`config.mk`:
```
export PLATFORM = ihp-sg13g2
export DESIGN_NAME = random_placement_reseed_ctrl
export DESIGN_NICKNAME = d
export VERILOG_FILES = /design/src/rtl/random_placement_reseed_ctrl_pkg.sv /design/src/rtl/random_placement_reseed_ctrl_period_counter.sv /design/src/rtl/random_placement_reseed_ctrl.sv
export SDC_FILE = /design/constraint.sdc
export NUM_CORES = 1
export LEC_CHECK = 0
export ABC_AREA = 1
export BUFFER_PORTS_ARGS = -buffer_cell sg13g2_buf_4
export CAP_MARGIN = 40
export CORE_MARGIN = 30
export CORE_UTILIZATION = 35
export CTS_BUF_LIST = sg13g2_buf_4
export CTS_CLUSTER_DIAMETER = 30
export DETAILED_ROUTE_END_ITERATION = 7
export GPL_ROUTABILITY_DRIVEN = 0
export MAX_ROUTING_LAYER = Metal4
export PLACE_DENSITY = 0.6
export SLEW_MARGIN = 0
export SYNTH_ARGS = -nofsm -noshare
export SYNTH_HDL_FRONTEND = slang
export SYNTH_HIERARCHICAL = 1
export SYNTH_SLANG_ARGS = --single-unit
```
`constraint.sdc`:
```
create_clock -name clk -period 4.7 [get_ports clk]
set_input_delay 0.47 -clock clk [delete_from_list [all_inputs] [get_ports clk]]
set_output_delay 0.47 -clock clk [all_outputs]
set_load 0.03 [all_outputs]
```
`src/rtl/random_placement_reseed_ctrl_pkg.sv`:
```
`default_nettype none
// +----------------------------------------------------------------------+
// | random_placement_reseed_ctrl_pkg                                      |
// | Shared state encoding and default seed for the placement reseed ctrl. |
// | Rev 1.0                                                               |
// +----------------------------------------------------------------------+
package random_placement_reseed_ctrl_pkg;

   typedef enum logic [1:0] {
      RP_IDLE  = 2'd0,
      RP_DRAIN = 2'd1,
      RP_FLUSH = 2'd2,
      RP_SWAP  = 2'd3
   } rp_reseed_state_t;

   localparam logic [11:0] RP_SEED_INIT = 12'hA5C;

endpackage
`default_nettype wire

```
`src/rtl/random_placement_reseed_ctrl_period_counter.sv`:
```
`default_nettype none
// +----------------------------------------------------------------------+
// | reseed_period_counter                                                 |
// | Counts accesses and flags the access that completes a reseed period.  |
// | Rev 1.0                                                               |
// +----------------------------------------------------------------------+
module reseed_period_counter #(
   parameter int PERIOD = 4096
) (
   input  logic clk,
   input  logic reset,
   input  logic inc,
   input  logic clear,
   output logic hit
);

   localparam int CW = (PERIOD > 1) ? $clog2(PERIOD) : 1;

   generate
      if (PERIOD == 0) begin : g_disabled
         logic w_unused;
         assign w_unused = ^{clk, reset, inc, clear};
         assign hit      = 1'b0;
      end else begin : g_enabled
         localparam logic [CW-1:0] c_last = CW'(PERIOD - 1);
         logic [CW-1:0] r_count;

         // Saturates at the last value; the hit it produces is what clears it.
         always_ff @(posedge clk or posedge reset) begin
            if (reset) begin
               r_count <= '0;
            end else if (clear) begin
               r_count <= '0;
            end else if (inc && (r_count != c_last)) begin
               r_count <= r_count + 1'b1;
            end
         end

         assign hit = inc && (r_count == c_last);
      end
   endgenerate

endmodule
`default_nettype wire

```
`src/rtl/random_placement_reseed_ctrl.sv`:
```
`default_nettype none
// +----------------------------------------------------------------------+
// | random_placement_reseed_ctrl                                          |
// | Quiesces, flushes every set, then swaps the cache placement seed.     |
// | Rev 1.0                                                               |
// +----------------------------------------------------------------------+
module random_placement_reseed_ctrl
   import random_placement_reseed_ctrl_pkg::*;
#(
   parameter int                   INDX_BITS     = 6,
   parameter int                   CONT_BITS     = 12,
   parameter int                   RESEED_PERIOD = 4096,
   parameter logic [CONT_BITS-1:0] SEED_INIT     = CONT_BITS'(RP_SEED_INIT)
) (
   input  logic                 clk,
   input  logic                 reset,
   input  logic                 reseed_req,
   input  logic                 access_valid,
   input  logic                 mem_idle,
   input  logic [CONT_BITS-1:0] prng_i,
   output logic                 flush_valid,
   output logic [INDX_BITS-1:0] flush_set,
   input  logic                 flush_ready,
   output logic [CONT_BITS-1:0] seed_o,
   output logic                 stall_o,
   output logic                 reseed_done
);

   rp_reseed_state_t     r_state;
   rp_reseed_state_t     w_next_state;
   logic [INDX_BITS-1:0] r_flush_set;
   logic [CONT_BITS-1:0] r_seed;
   logic                 r_done;
   logic                 w_idle;
   logic                 w_period_hit;
   logic                 w_trigger;
   logic                 w_last_set;

   assign w_idle     = (r_state == RP_IDLE);
   assign w_trigger  = w_idle && (reseed_req || w_period_hit);
   assign w_last_set = &r_flush_set;

   // Held clear outside IDLE so accesses during a reseed never count.
   reseed_period_counter #(
      .PERIOD (RESEED_PERIOD)
   ) u_period_counter (
      .clk   (clk),
      .reset (reset),
      .inc   (access_valid),
      .clear (w_trigger || !w_idle),
      .hit   (w_period_hit)
   );

   always_ff @(posedge clk or posedge reset) begin
      if (reset) begin
         r_state <= RP_IDLE;
      end else begin
         r_state <= w_next_state;
      end
   end

   always_comb begin
      w_next_state = r_state;
      case (r_state)
         RP_IDLE:  if (w_trigger) w_next_state = RP_DRAIN;
         RP_DRAIN: if (mem_idle) w_next_state = RP_FLUSH;
         RP_FLUSH: if (flush_ready && w_last_set) w_next_state = RP_SWAP;
         RP_SWAP:  w_next_state = RP_IDLE;
         default:  w_next_state = RP_IDLE;
      endcase
   end

   always_ff @(posedge clk or posedge reset) begin
      if (reset) begin
         r_flush_set <= '0;
         r_seed      <= SEED_INIT;
         r_done      <= 1'b0;
      end else begin
         r_done <= (r_state == RP_SWAP);
         case (r_state)
            RP_DRAIN: if (mem_idle) r_flush_set <= '0;
            RP_FLUSH: if (flush_ready) r_flush_set <= r_flush_set + 1'b1;
            // Forcing a change guarantees every reseed really remaps addresses.
            RP_SWAP:  r_seed <= (prng_i == r_seed) ? (prng_i ^ CONT_BITS'(1)) : prng_i;
            default:  ;
         endcase
      end
   end

   assign flush_valid = (r_state == RP_FLUSH);
   assign flush_set   = r_flush_set;
   assign seed_o      = r_seed;
   assign stall_o     = !w_idle;
   assign reseed_done = r_done;

endmodule
`default_nettype wire

```
## Yosys cells after proc, flatten, opt, wreduce, memory -nomap -nowiden

Index checks and enable logic that the tools add are counted.

| word-level totals | value |
|---|---|
| logic and storage cells | 41 |
| bits in latches | 0 |
| bits in registers | 33 |
| bits of input ports | 18 |
| memories kept | 0 |
| ROM bits | 0 |
| output and inout bits | 21 |
| memory bits (writable) | 0 |

| cells by class | value |
|---|---|
| muxes and demuxes | 10 |
| add/subtract/negate cells | 2 |
| reductions and logical operators | 13 |
| shift operators | 0 |
| bitwise operators | 1 |
| multipliers | 0 |
| eq/ne operators | 10 |
| divide/modulo/power cells | 0 |
| order comparisons | 0 |

Operator list:

| operator | count |
|---|---|
| 12-bit 2-to-1 mux | 2 |
| 12-bit by 1-bit adder with 12-bit output (second input constant) | 1 |
| 12-bit equality test | 1 |
| 12-bit equality test (second input constant) | 1 |
| 6-bit 2-to-1 mux | 2 |
| 12-bit != test (second input constant) | 1 |
| 6-bit case mux with 2 select lines | 1 |
| 2-bit case mux with 4 select lines | 1 |
| 6-bit by 1-bit adder with 6-bit output (second input constant) | 1 |
| 2-bit 2-to-1 mux | 3 |
| 2-bit by 1-bit != test with 1-bit output (second input constant) | 3 |
| 3-bit AND reduction | 2 |
| 6-bit AND reduction | 1 |
| 2-bit equality test (second input constant) | 2 |
| 1-bit logical AND | 4 |
| 2-bit nonzero test | 2 |
| 2-bit by 1-bit equality test with 1-bit output (second input constant) | 1 |
| 2-bit zero test | 1 |
| 1-bit logical OR | 2 |
| 2-bit != test (second input constant) | 1 |
| 1-bit zero test | 1 |
| 1-bit 2-to-1 mux | 1 |
| 1-bit NOT | 1 |

## Longest topological paths before layout

Gate-level depths: netlist of run 1.

| depth | value |
|---|---|
| depth after elaboration | 6 |
| mapped depth | 13 |
| depth with buffers taken out | 13 |

## Cells and area by module

The synthesis of run 1 kept the hierarchy.

Modules (own cells, without submodules):

| module | area each (um^2) | sequential area each (um^2) | cells each | times used |
|---|---|---|---|---|
| random_placement_reseed_ctrl | 1932.3 | 1028.8 | 120 | 1 |
| reseed_period_counter | 1279.2 | 587.9 | 97 | 1 |

## Worst setup path after synthesis of run 1

No wires, ideal clock.

| timing | value |
|---|---|
| kind | reg-to-reg |
| start | register u_period_counter.g_enabled.r_count[0] |
| end | register u_period_counter.g_enabled.r_count[10] |
| path buffers | 1 |
| slack | 3.194 ns |
| clock period less this slack | 1.506 ns |
| arrival time | 1.387 ns |
| required time | 4.580 ns |
| library setup time | 0.120 ns |
| stages on the path, launching flop included | 14 |
| path through | dfrbpq_1 nand2_2 nor3_2 nand4_1 nor3_2 nand2_1 nor2b_1 nand2_1 nor2_1 or3_1 inv_1 buf_1 nand3_1 nand2_1 |

| between the ends | value |
|---|---|
| word-level cells in the longest chain between the ends | 6 |
| elaborated cells on any way between the ends | 11 |
| classes of those cells | add/sub (1); eq/ne (2); mux (2); reduce/logical (6) |

RTL lines:

| what | line | source |
|---|---|---|
| from (decl) | random_placement_reseed_ctrl_period_counter.sv:26 | `logic [CW-1:0] r_count;` |
| from (signal assigned) | random_placement_reseed_ctrl_period_counter.sv:35 | `r_count <= r_count + 1'b1;` |
| 12-bit equality test (*) | random_placement_reseed_ctrl_period_counter.sv:39 | `assign hit = inc && (r_count == c_last);` |
| 1-bit logical AND (*) | random_placement_reseed_ctrl_period_counter.sv:39 |  |
| net w_period_hit | random_placement_reseed_ctrl.sv:35 | `logic w_period_hit;` |
| 1-bit logical OR (*) | random_placement_reseed_ctrl.sv:40 | `assign w_trigger = w_idle && (reseed_req \|\| w_period_hit);` |
| 1-bit logical AND (*) | random_placement_reseed_ctrl.sv:40 |  |
| 1-bit logical OR (*) | random_placement_reseed_ctrl.sv:50 | `.clear (w_trigger \|\| !w_idle),` |
| 12-bit 2-to-1 mux or 2-bit nonzero test (tied branches) | -- |  |

Mark *: on every way through the listed nets, which the timed path passes. The rest lies on a longest branch. The select of a mux whose other input is x is not followed.
A chain may end at the register's enable or synchronous reset.

## Worst setup path after layout of run 1

| timing | value |
|---|---|
| start | register u_period_counter.g_enabled.r_count[0] |
| end | register u_period_counter.g_enabled.r_count[2] |

Same word-level chain as after synthesis.

==> summary.txt, run 1 <==
Drt
  • Iter 0 DRT Violations: 59
  • WL final: 6.06 mm
  • Antenna Violating Nets Remaining: 0
  • Vias per cell: 5.33
  • DR vias: 1472
  • TritonRoute pass-1 iters: 6
  • Routed length per placed instance: 21.9 um
  • # DRC: 0

Floorplanning
  • Die width: 156 um
  • Site Rows: 25
  • Total die area: 24300 um2
  • I/O pin cnt: 39
  • Core area: 9030 um2
  • Die height: 156 um
  • Initial Util: 35.6%
  • Tapcell Cnt: 0

Yosys
  • Avg Synthesized Cell Area: 14.8 um2
  • Yosys warning count: 4
  • Mapped Nets: 235
  • Cells after synthesis: 217
  • Synth cell types: 24
  • Sequential area share after synthesis: 50.3%
  • Cell Area, Synth: 3210 um2
  • Synthesized flop and latch total: 33

Final layout
  • Layout area overhead: 23.0%
  • Layout cell share with drive strength beyond 1: 21.4%
  • Commonest non-fill, non-tap cells in the layout: buf_4, nand2_1, inv_1
  • ANT cells: 0
  • Finished Layout Cells: 276
  • Final core occ: 43.8%
  • Most common cell after layout, fill and taps aside: buf_4
  • Final nets: 289
  • Fillers: 580
  • Final instance area: 3950 um2

GRT
  • Vias in the first global route: 1546
  • First-pass GRT wire length: 9.37 mm
  • Antenna violations before repair: 0
  • Largest net degree at the start of global routing: 9
  • GRT overflow: 0
  • GRT Overall Usage: 4.94%

Worst hold path
  • Worst Hold Path Cells: 2
  • HP Start: flush_set[3]
  • Hold Crit Class: reg2reg
  • Worst Hold End: flush_set[3]

Place
  • Detail Placement HPWL: 4.78 mm
  • Post-place instance area: 3780 um2
  • Pre-CTS setup slack: 2.84 ns
  • IO buf count: 38
  • Placed cells: 260

Critical path
  • Most used cell, CP: nand2_1
  • Reg-to-Reg End: u_period_counter/g_enabled.r_count[2]
  • Max FO, Critical Path: 7
  • Largest delay contributor family on the critical path: simple AND/OR/NAND/NOR gates
  • CP required: 4.80 ns
  • Critical Path AT: 2.00 ns
  • Critical Path Source: u_period_counter/g_enabled.r_count[0]
  • Critical path class: reg2reg
  • Crit path capture type: register
  • Crit path depth: 14
  • Critical Path Max Stage Delay: 0.21 ns
  • Buf/Inv on CP: 2
  • Worst r2r path cells: 14
  • Max stage delay cell, worst path: dfrbpq_1
  • Critical R2R Launch: u_period_counter/g_enabled.r_count[0]
  • CP startpoint kind: register
  • R2r setup slk: 2.81 ns
  • CP Cell Sequence: nand2_2 -> nor3_2 -> nand4_1 -> nor3_2 -> nand2_1 -> nor2b_1 -> nand2_1 -> nor2_1 -> or3_1 -> inv_1 -> nand2_2 -> buf_1 -> nand2_1 -> nand2_1

STA
  • Setup TNS: 0 ns
  • Final worst-path cycle share: 40.3%
  • Setup ws final: 2.81 ns
  • Fmax: 529 MHz
  • Final Hold Viols: 0
  • Final setup violation count: 0
  • RSZ-0062 raised after global routing: false
  • Final hold slack: 0.307 ns
  • Worst Clk Skew: 0.00534 ns
  • Rel. slew slack: 90.3%
  • Pins Over Slew Limit: 0
  • Tmin final: 1.89 ns
  • Worst Tran Pin Value: 0.243 ns
  • Max-fanout violation count: 0

Run status
  • Status: complete, no violations

Clocking
  • # clock sinks: 33
  • Post-CTS Setup Repair Bufs: 0
  • Clk pin slew, worst setup/hold paths: 0.04 ns
  • Clk Latency, worst-skew pair: 0.23 ns
  • CTS root buf: buf_4
  • Number of CTS-inserted buffers: 9
  • TritonCTS clock tree: done
  • H-tree levels: 3
  • Post-CTS sizing: 0
  • Hold Buf Count CTS: 0
  • CTS Buffer Depth: 2

Power
  • Worst VDD drop: 1780 uV
  • Power per standard cell area: 256 nW/um2
  • Tot Pwr: 1.01 mW
  • Leakage: 333 nW

Run
  • Max Cap Violations: 0
-- worst max-delay path by stage --
stage,to
after global routing,u_period_counter/g_enabled.r_count[8]
after floorplan,u_period_counter/g_enabled.r_count[10]
after CTS,u_period_counter/g_enabled.r_count[2]
after global placement,u_period_counter/g_enabled.r_count[2]
after detailed placement,u_period_counter/g_enabled.r_count[2]
final,u_period_counter/g_enabled.r_count[2]
-- cells in the mapped netlist, drive strengths merged --
| master | count | area share [%] |
|---|---|---|
| a22oi | 1 | 0.34 |
| xor2 | 4 | 1.8 |
| dfrbpq | 33 | 50 |
| xnor2 | 8 | 3.6 |
| a21oi | 7 | 2.1 |
| nand2b | 2 | 0.56 |
| inv | 34 | 5.9 |
| nor3 | 13 | 4.1 |
| nor2 | 25 | 6.0 |
| nand2 | 47 | 11 |
| nand3 | 16 | 4.5 |
| nand4 | 4 | 1.4 |
| buf | 5 | 1.7 |
| o21ai | 10 | 2.8 |
| mux2 | 5 | 2.8 |
| nor2b | 2 | 0.56 |
| or3 | 1 | 0.40 |
-- final cells by class --
type	count	area (um2)	area share (%)
repair buffers	48	624	15.8
clock inverters	7	38.1	0.965
multi-input cells	145	1350	34.2
flip-flops and latches	33	1620	40.9
clock buffers	9	131	3.31
inverters	34	191	4.82
-- cell families (layout without fill, tap and decap cells) --
| group | Yosys count | in the layout | synth area share [%] |
|---|---|---|---|
| simple gates | 110 | 110 | 28.5 |
| compound gates | 18 | 18 | 5.31 |
| buf+inv | 39 | 98 | 7.63 |
| flops | 33 | 33 | 50.3 |
| mux | 5 | 5 | 2.82 |
| xor+xnor | 12 | 12 | 5.42 |
-- worst register-to-register path: cells and delay by family (launching register included) --
kind / cells / stage delay [ns]
DFF: 1 / 0.21
buffers and inverters: 2 / 0.27
and+or+nand+nor: 12 / 1.29
-- report_power, final --
| part | switching [mW] | internal (mW) |
|---|---|---|
| Clock | 0.0714 | 0.0745 |
| Sequential | 0.0446 | 0.488 |
| Combinational | 0.186 | 0.146 |
-- per-layer routing --
metal | wire length (um) | track usage, % | part of all wire [%]
Metal5 | 0 | - | 0
Metal4 | 82 | 0 | 1.4
Metal3 | 2820 | 6.01 | 47
Metal2 | 3150 | 8.51 | 52
-- state kept, by name (all words and copies together) (netlist names) --
| name | flops |
|---|---|
| seed_o | 12 |
| u_period_counter/g_enabled.r_count | 12 |
| flush_set | 6 |
| r_state | 2 |
| reseed_done | 1 |
(Power assumes the default switching activity.)
==> run 2: changes to the inputs <==
Clock period 4.7 ns to 1.8 ns, I/O delays scaled along.
==> run 2 against run 1 <==
Against the previous run:
- sequential share of layout area shrank 0.73 points
- final cell count grew 3.3%
- utilization grew 0.84 points
- largest power group unchanged
- die area is the same
- critical path type unchanged
- critical endpoint is now u_period_counter/g_enabled.r_count[3]
==> summary.txt, run 2 (synthesis gave the netlist of run 1 again) <==
Run status
  • Status: complete, no violations

STA
  • Pins Over Slew Limit: 0
  • Setup TNS: 0 ns
  • Final worst-path cycle share: 90.2%
  • Max-fanout violation count: 0
  • Tmin final: 1.62 ns
  • RSZ-0062 raised after global routing: false
  • Final Hold Viols: 0
  • Final setup violation count: 0
  • Worst Tran Pin Value: 0.219 ns
  • Rel. slew slack: 91.3%
  • Worst Clk Skew: 0.00459 ns
  • Fmax: 616 MHz

Floorplanning
  • Total die area: 24300 um2
  • Die width: 156 um
  • I/O pin cnt: 39
  • Tapcell Cnt: 0
  • Core area: 9030 um2
  • Site Rows: 25
  • Die height: 156 um
  • Initial Util: 35.6%

GRT
  • GRT overflow: 0
  • Antenna violations before repair: 0
  • First-pass GRT wire length: 9.47 mm
  • Vias in the first global route: 1574
  • Largest net degree at the start of global routing: 9
  • GRT Overall Usage: 5.01%

Critical path
  • Crit path capture type: register
  • Critical R2R Launch: u_period_counter/g_enabled.r_count[1]
  • Critical Path AT: 1.73 ns
  • CP required: 1.91 ns
  • CP startpoint kind: register
  • Max FO, Critical Path: 8
  • Reg-to-Reg End: u_period_counter/g_enabled.r_count[3]
  • R2r setup slk: 0.18 ns
  • Critical path class: reg2reg
  • Worst r2r path cells: 14

Drt
  • # DRC: 0
  • TritonRoute pass-1 iters: 4
  • Antenna Violating Nets Remaining: 0
  • DR vias: 1506
  • Routed length per placed instance: 21.8 um
  • Vias per cell: 5.28
  • Iter 0 DRT Violations: 52
  • WL final: 6.21 mm

Clocking
  • Number of CTS-inserted buffers: 9
  • # clock sinks: 33
  • H-tree levels: 3
  • CTS root buf: buf_4
  • CTS Buffer Depth: 2
  • TritonCTS clock tree: done
  • Clk Latency, worst-skew pair: 0.23 ns
  • Hold Buf Count CTS: 0
  • Clk pin slew, worst setup/hold paths: 0.04 ns

Final layout
  • Layout area overhead: 25.4%
  • Fillers: 551
  • Finished Layout Cells: 285
  • Multi-input combinational cell area: 1360 um2
  • Commonest non-fill, non-tap cells in the layout: buf_4, nand2_1, inv_1
  • Register Area: 1620 um2
  • Final nets: 298
  • ANT cells: 0
  • Final core occ: 44.6%
  • Layout cell share with drive strength beyond 1: 22.1%
  • Final instance area: 4030 um2
  • Most common cell after layout, fill and taps aside: buf_4

Worst hold path
  • Worst Hold Path Cells: 2
  • Worst Hold End: seed_o[9]
  • Hold Crit Class: in2reg
  • HP Start: prng_i[9]

Place
  • IO buf count: 38
  • Post-place instance area: 3800 um2
  • Detail Placement HPWL: 4.95 mm
  • Placed cells: 262

Power
  • Worst VDD drop: 9590 uV
  • Leakage: 334 nW
  • Power per standard cell area: 660 nW/um2

Run
  • Max Cap Violations: 0
==> run 2: what timing repair did <==
| action | in CTS | in global routing |
|---|---|---|
| gates resized for setup | 0 | 4 |
| setup buffers | 0 | 7 |
| setup endpoints to repair | 0 | 12 |
==> run 2: stage by stage <==
stage / power (mW) / setup WS, ns / hold slack, ns
6_report: 2.66 / 0.177 / 0.108
5_1_grt: 2.80 / 0.0148 / 0.0844
4_1_cts: 2.68 / 0.0745 / 0.0979
3_5_place_dp: 2.29 / 0.0991 / 0.291
3_3_place_gp: 2.28 / 0.200 / 0.291
2_1_floorplan: 1.91 / 0.294 / 0.261
==> run 2: where the power goes <==
group	internal, mW	switching, mW
clock network	0.194	0.186
logic	0.392	0.489
registers	1.28	0.117
==> run 2: critical path, stage by stage (launching register included) <==
cell,delay [ns]
dfrbpq_1,0.21
nand2_2,0.08
nor3_2,0.13
nand4_1,0.18
nor3_2,0.14
nand2_2,0.08
nor2b_2,0.06
nand2_1,0.07
nor2_1,0.06
or3_1,0.13
inv_1,0.07
nand2_2,0.09
buf_1,0.11
nand2_1,0.05
nand2_1,0.03
==> run 2: final cells by class <==
type                       count  share of cell area [%]
inverter                      34                    4.73
timing repair buffer          57                    17.2
clock inverter                 7                   0.946
sequential                    33                    40.2
multi-input combinational    145                    33.7
clock buffer                   9                    3.24
==> run 2: worst max path at each step <==
stage                                           from                                      to  slack (ns)  depth (start not counted)
2_1_floorplan  u_period_counter/g_enabled.r_count[0]  u_period_counter/g_enabled.r_count[10]        0.29                         13
3_3_place_gp   u_period_counter/g_enabled.r_count[0]   u_period_counter/g_enabled.r_count[1]        0.20                         13
3_5_place_dp   u_period_counter/g_enabled.r_count[0]   u_period_counter/g_enabled.r_count[3]         0.1                         14
4_1_cts        u_period_counter/g_enabled.r_count[0]   u_period_counter/g_enabled.r_count[3]        0.07                         14
5_1_grt        u_period_counter/g_enabled.r_count[1]   u_period_counter/g_enabled.r_count[3]        0.01                         14
6_report       u_period_counter/g_enabled.r_count[1]   u_period_counter/g_enabled.r_count[3]        0.18                         14
==> run 2: per-layer routing <==
| metal | wire length (um) | GRT usage (%) | up-vias |
|---|---|---|---|
| Metal5 | 0 | - | - |
| Metal1 | - | - | 843 |
| Metal3 | 2810 | 6.03 | 26 |
| Metal2 | 3290 | 8.69 | 637 |
| Metal4 | 105 | 0 | 0 |
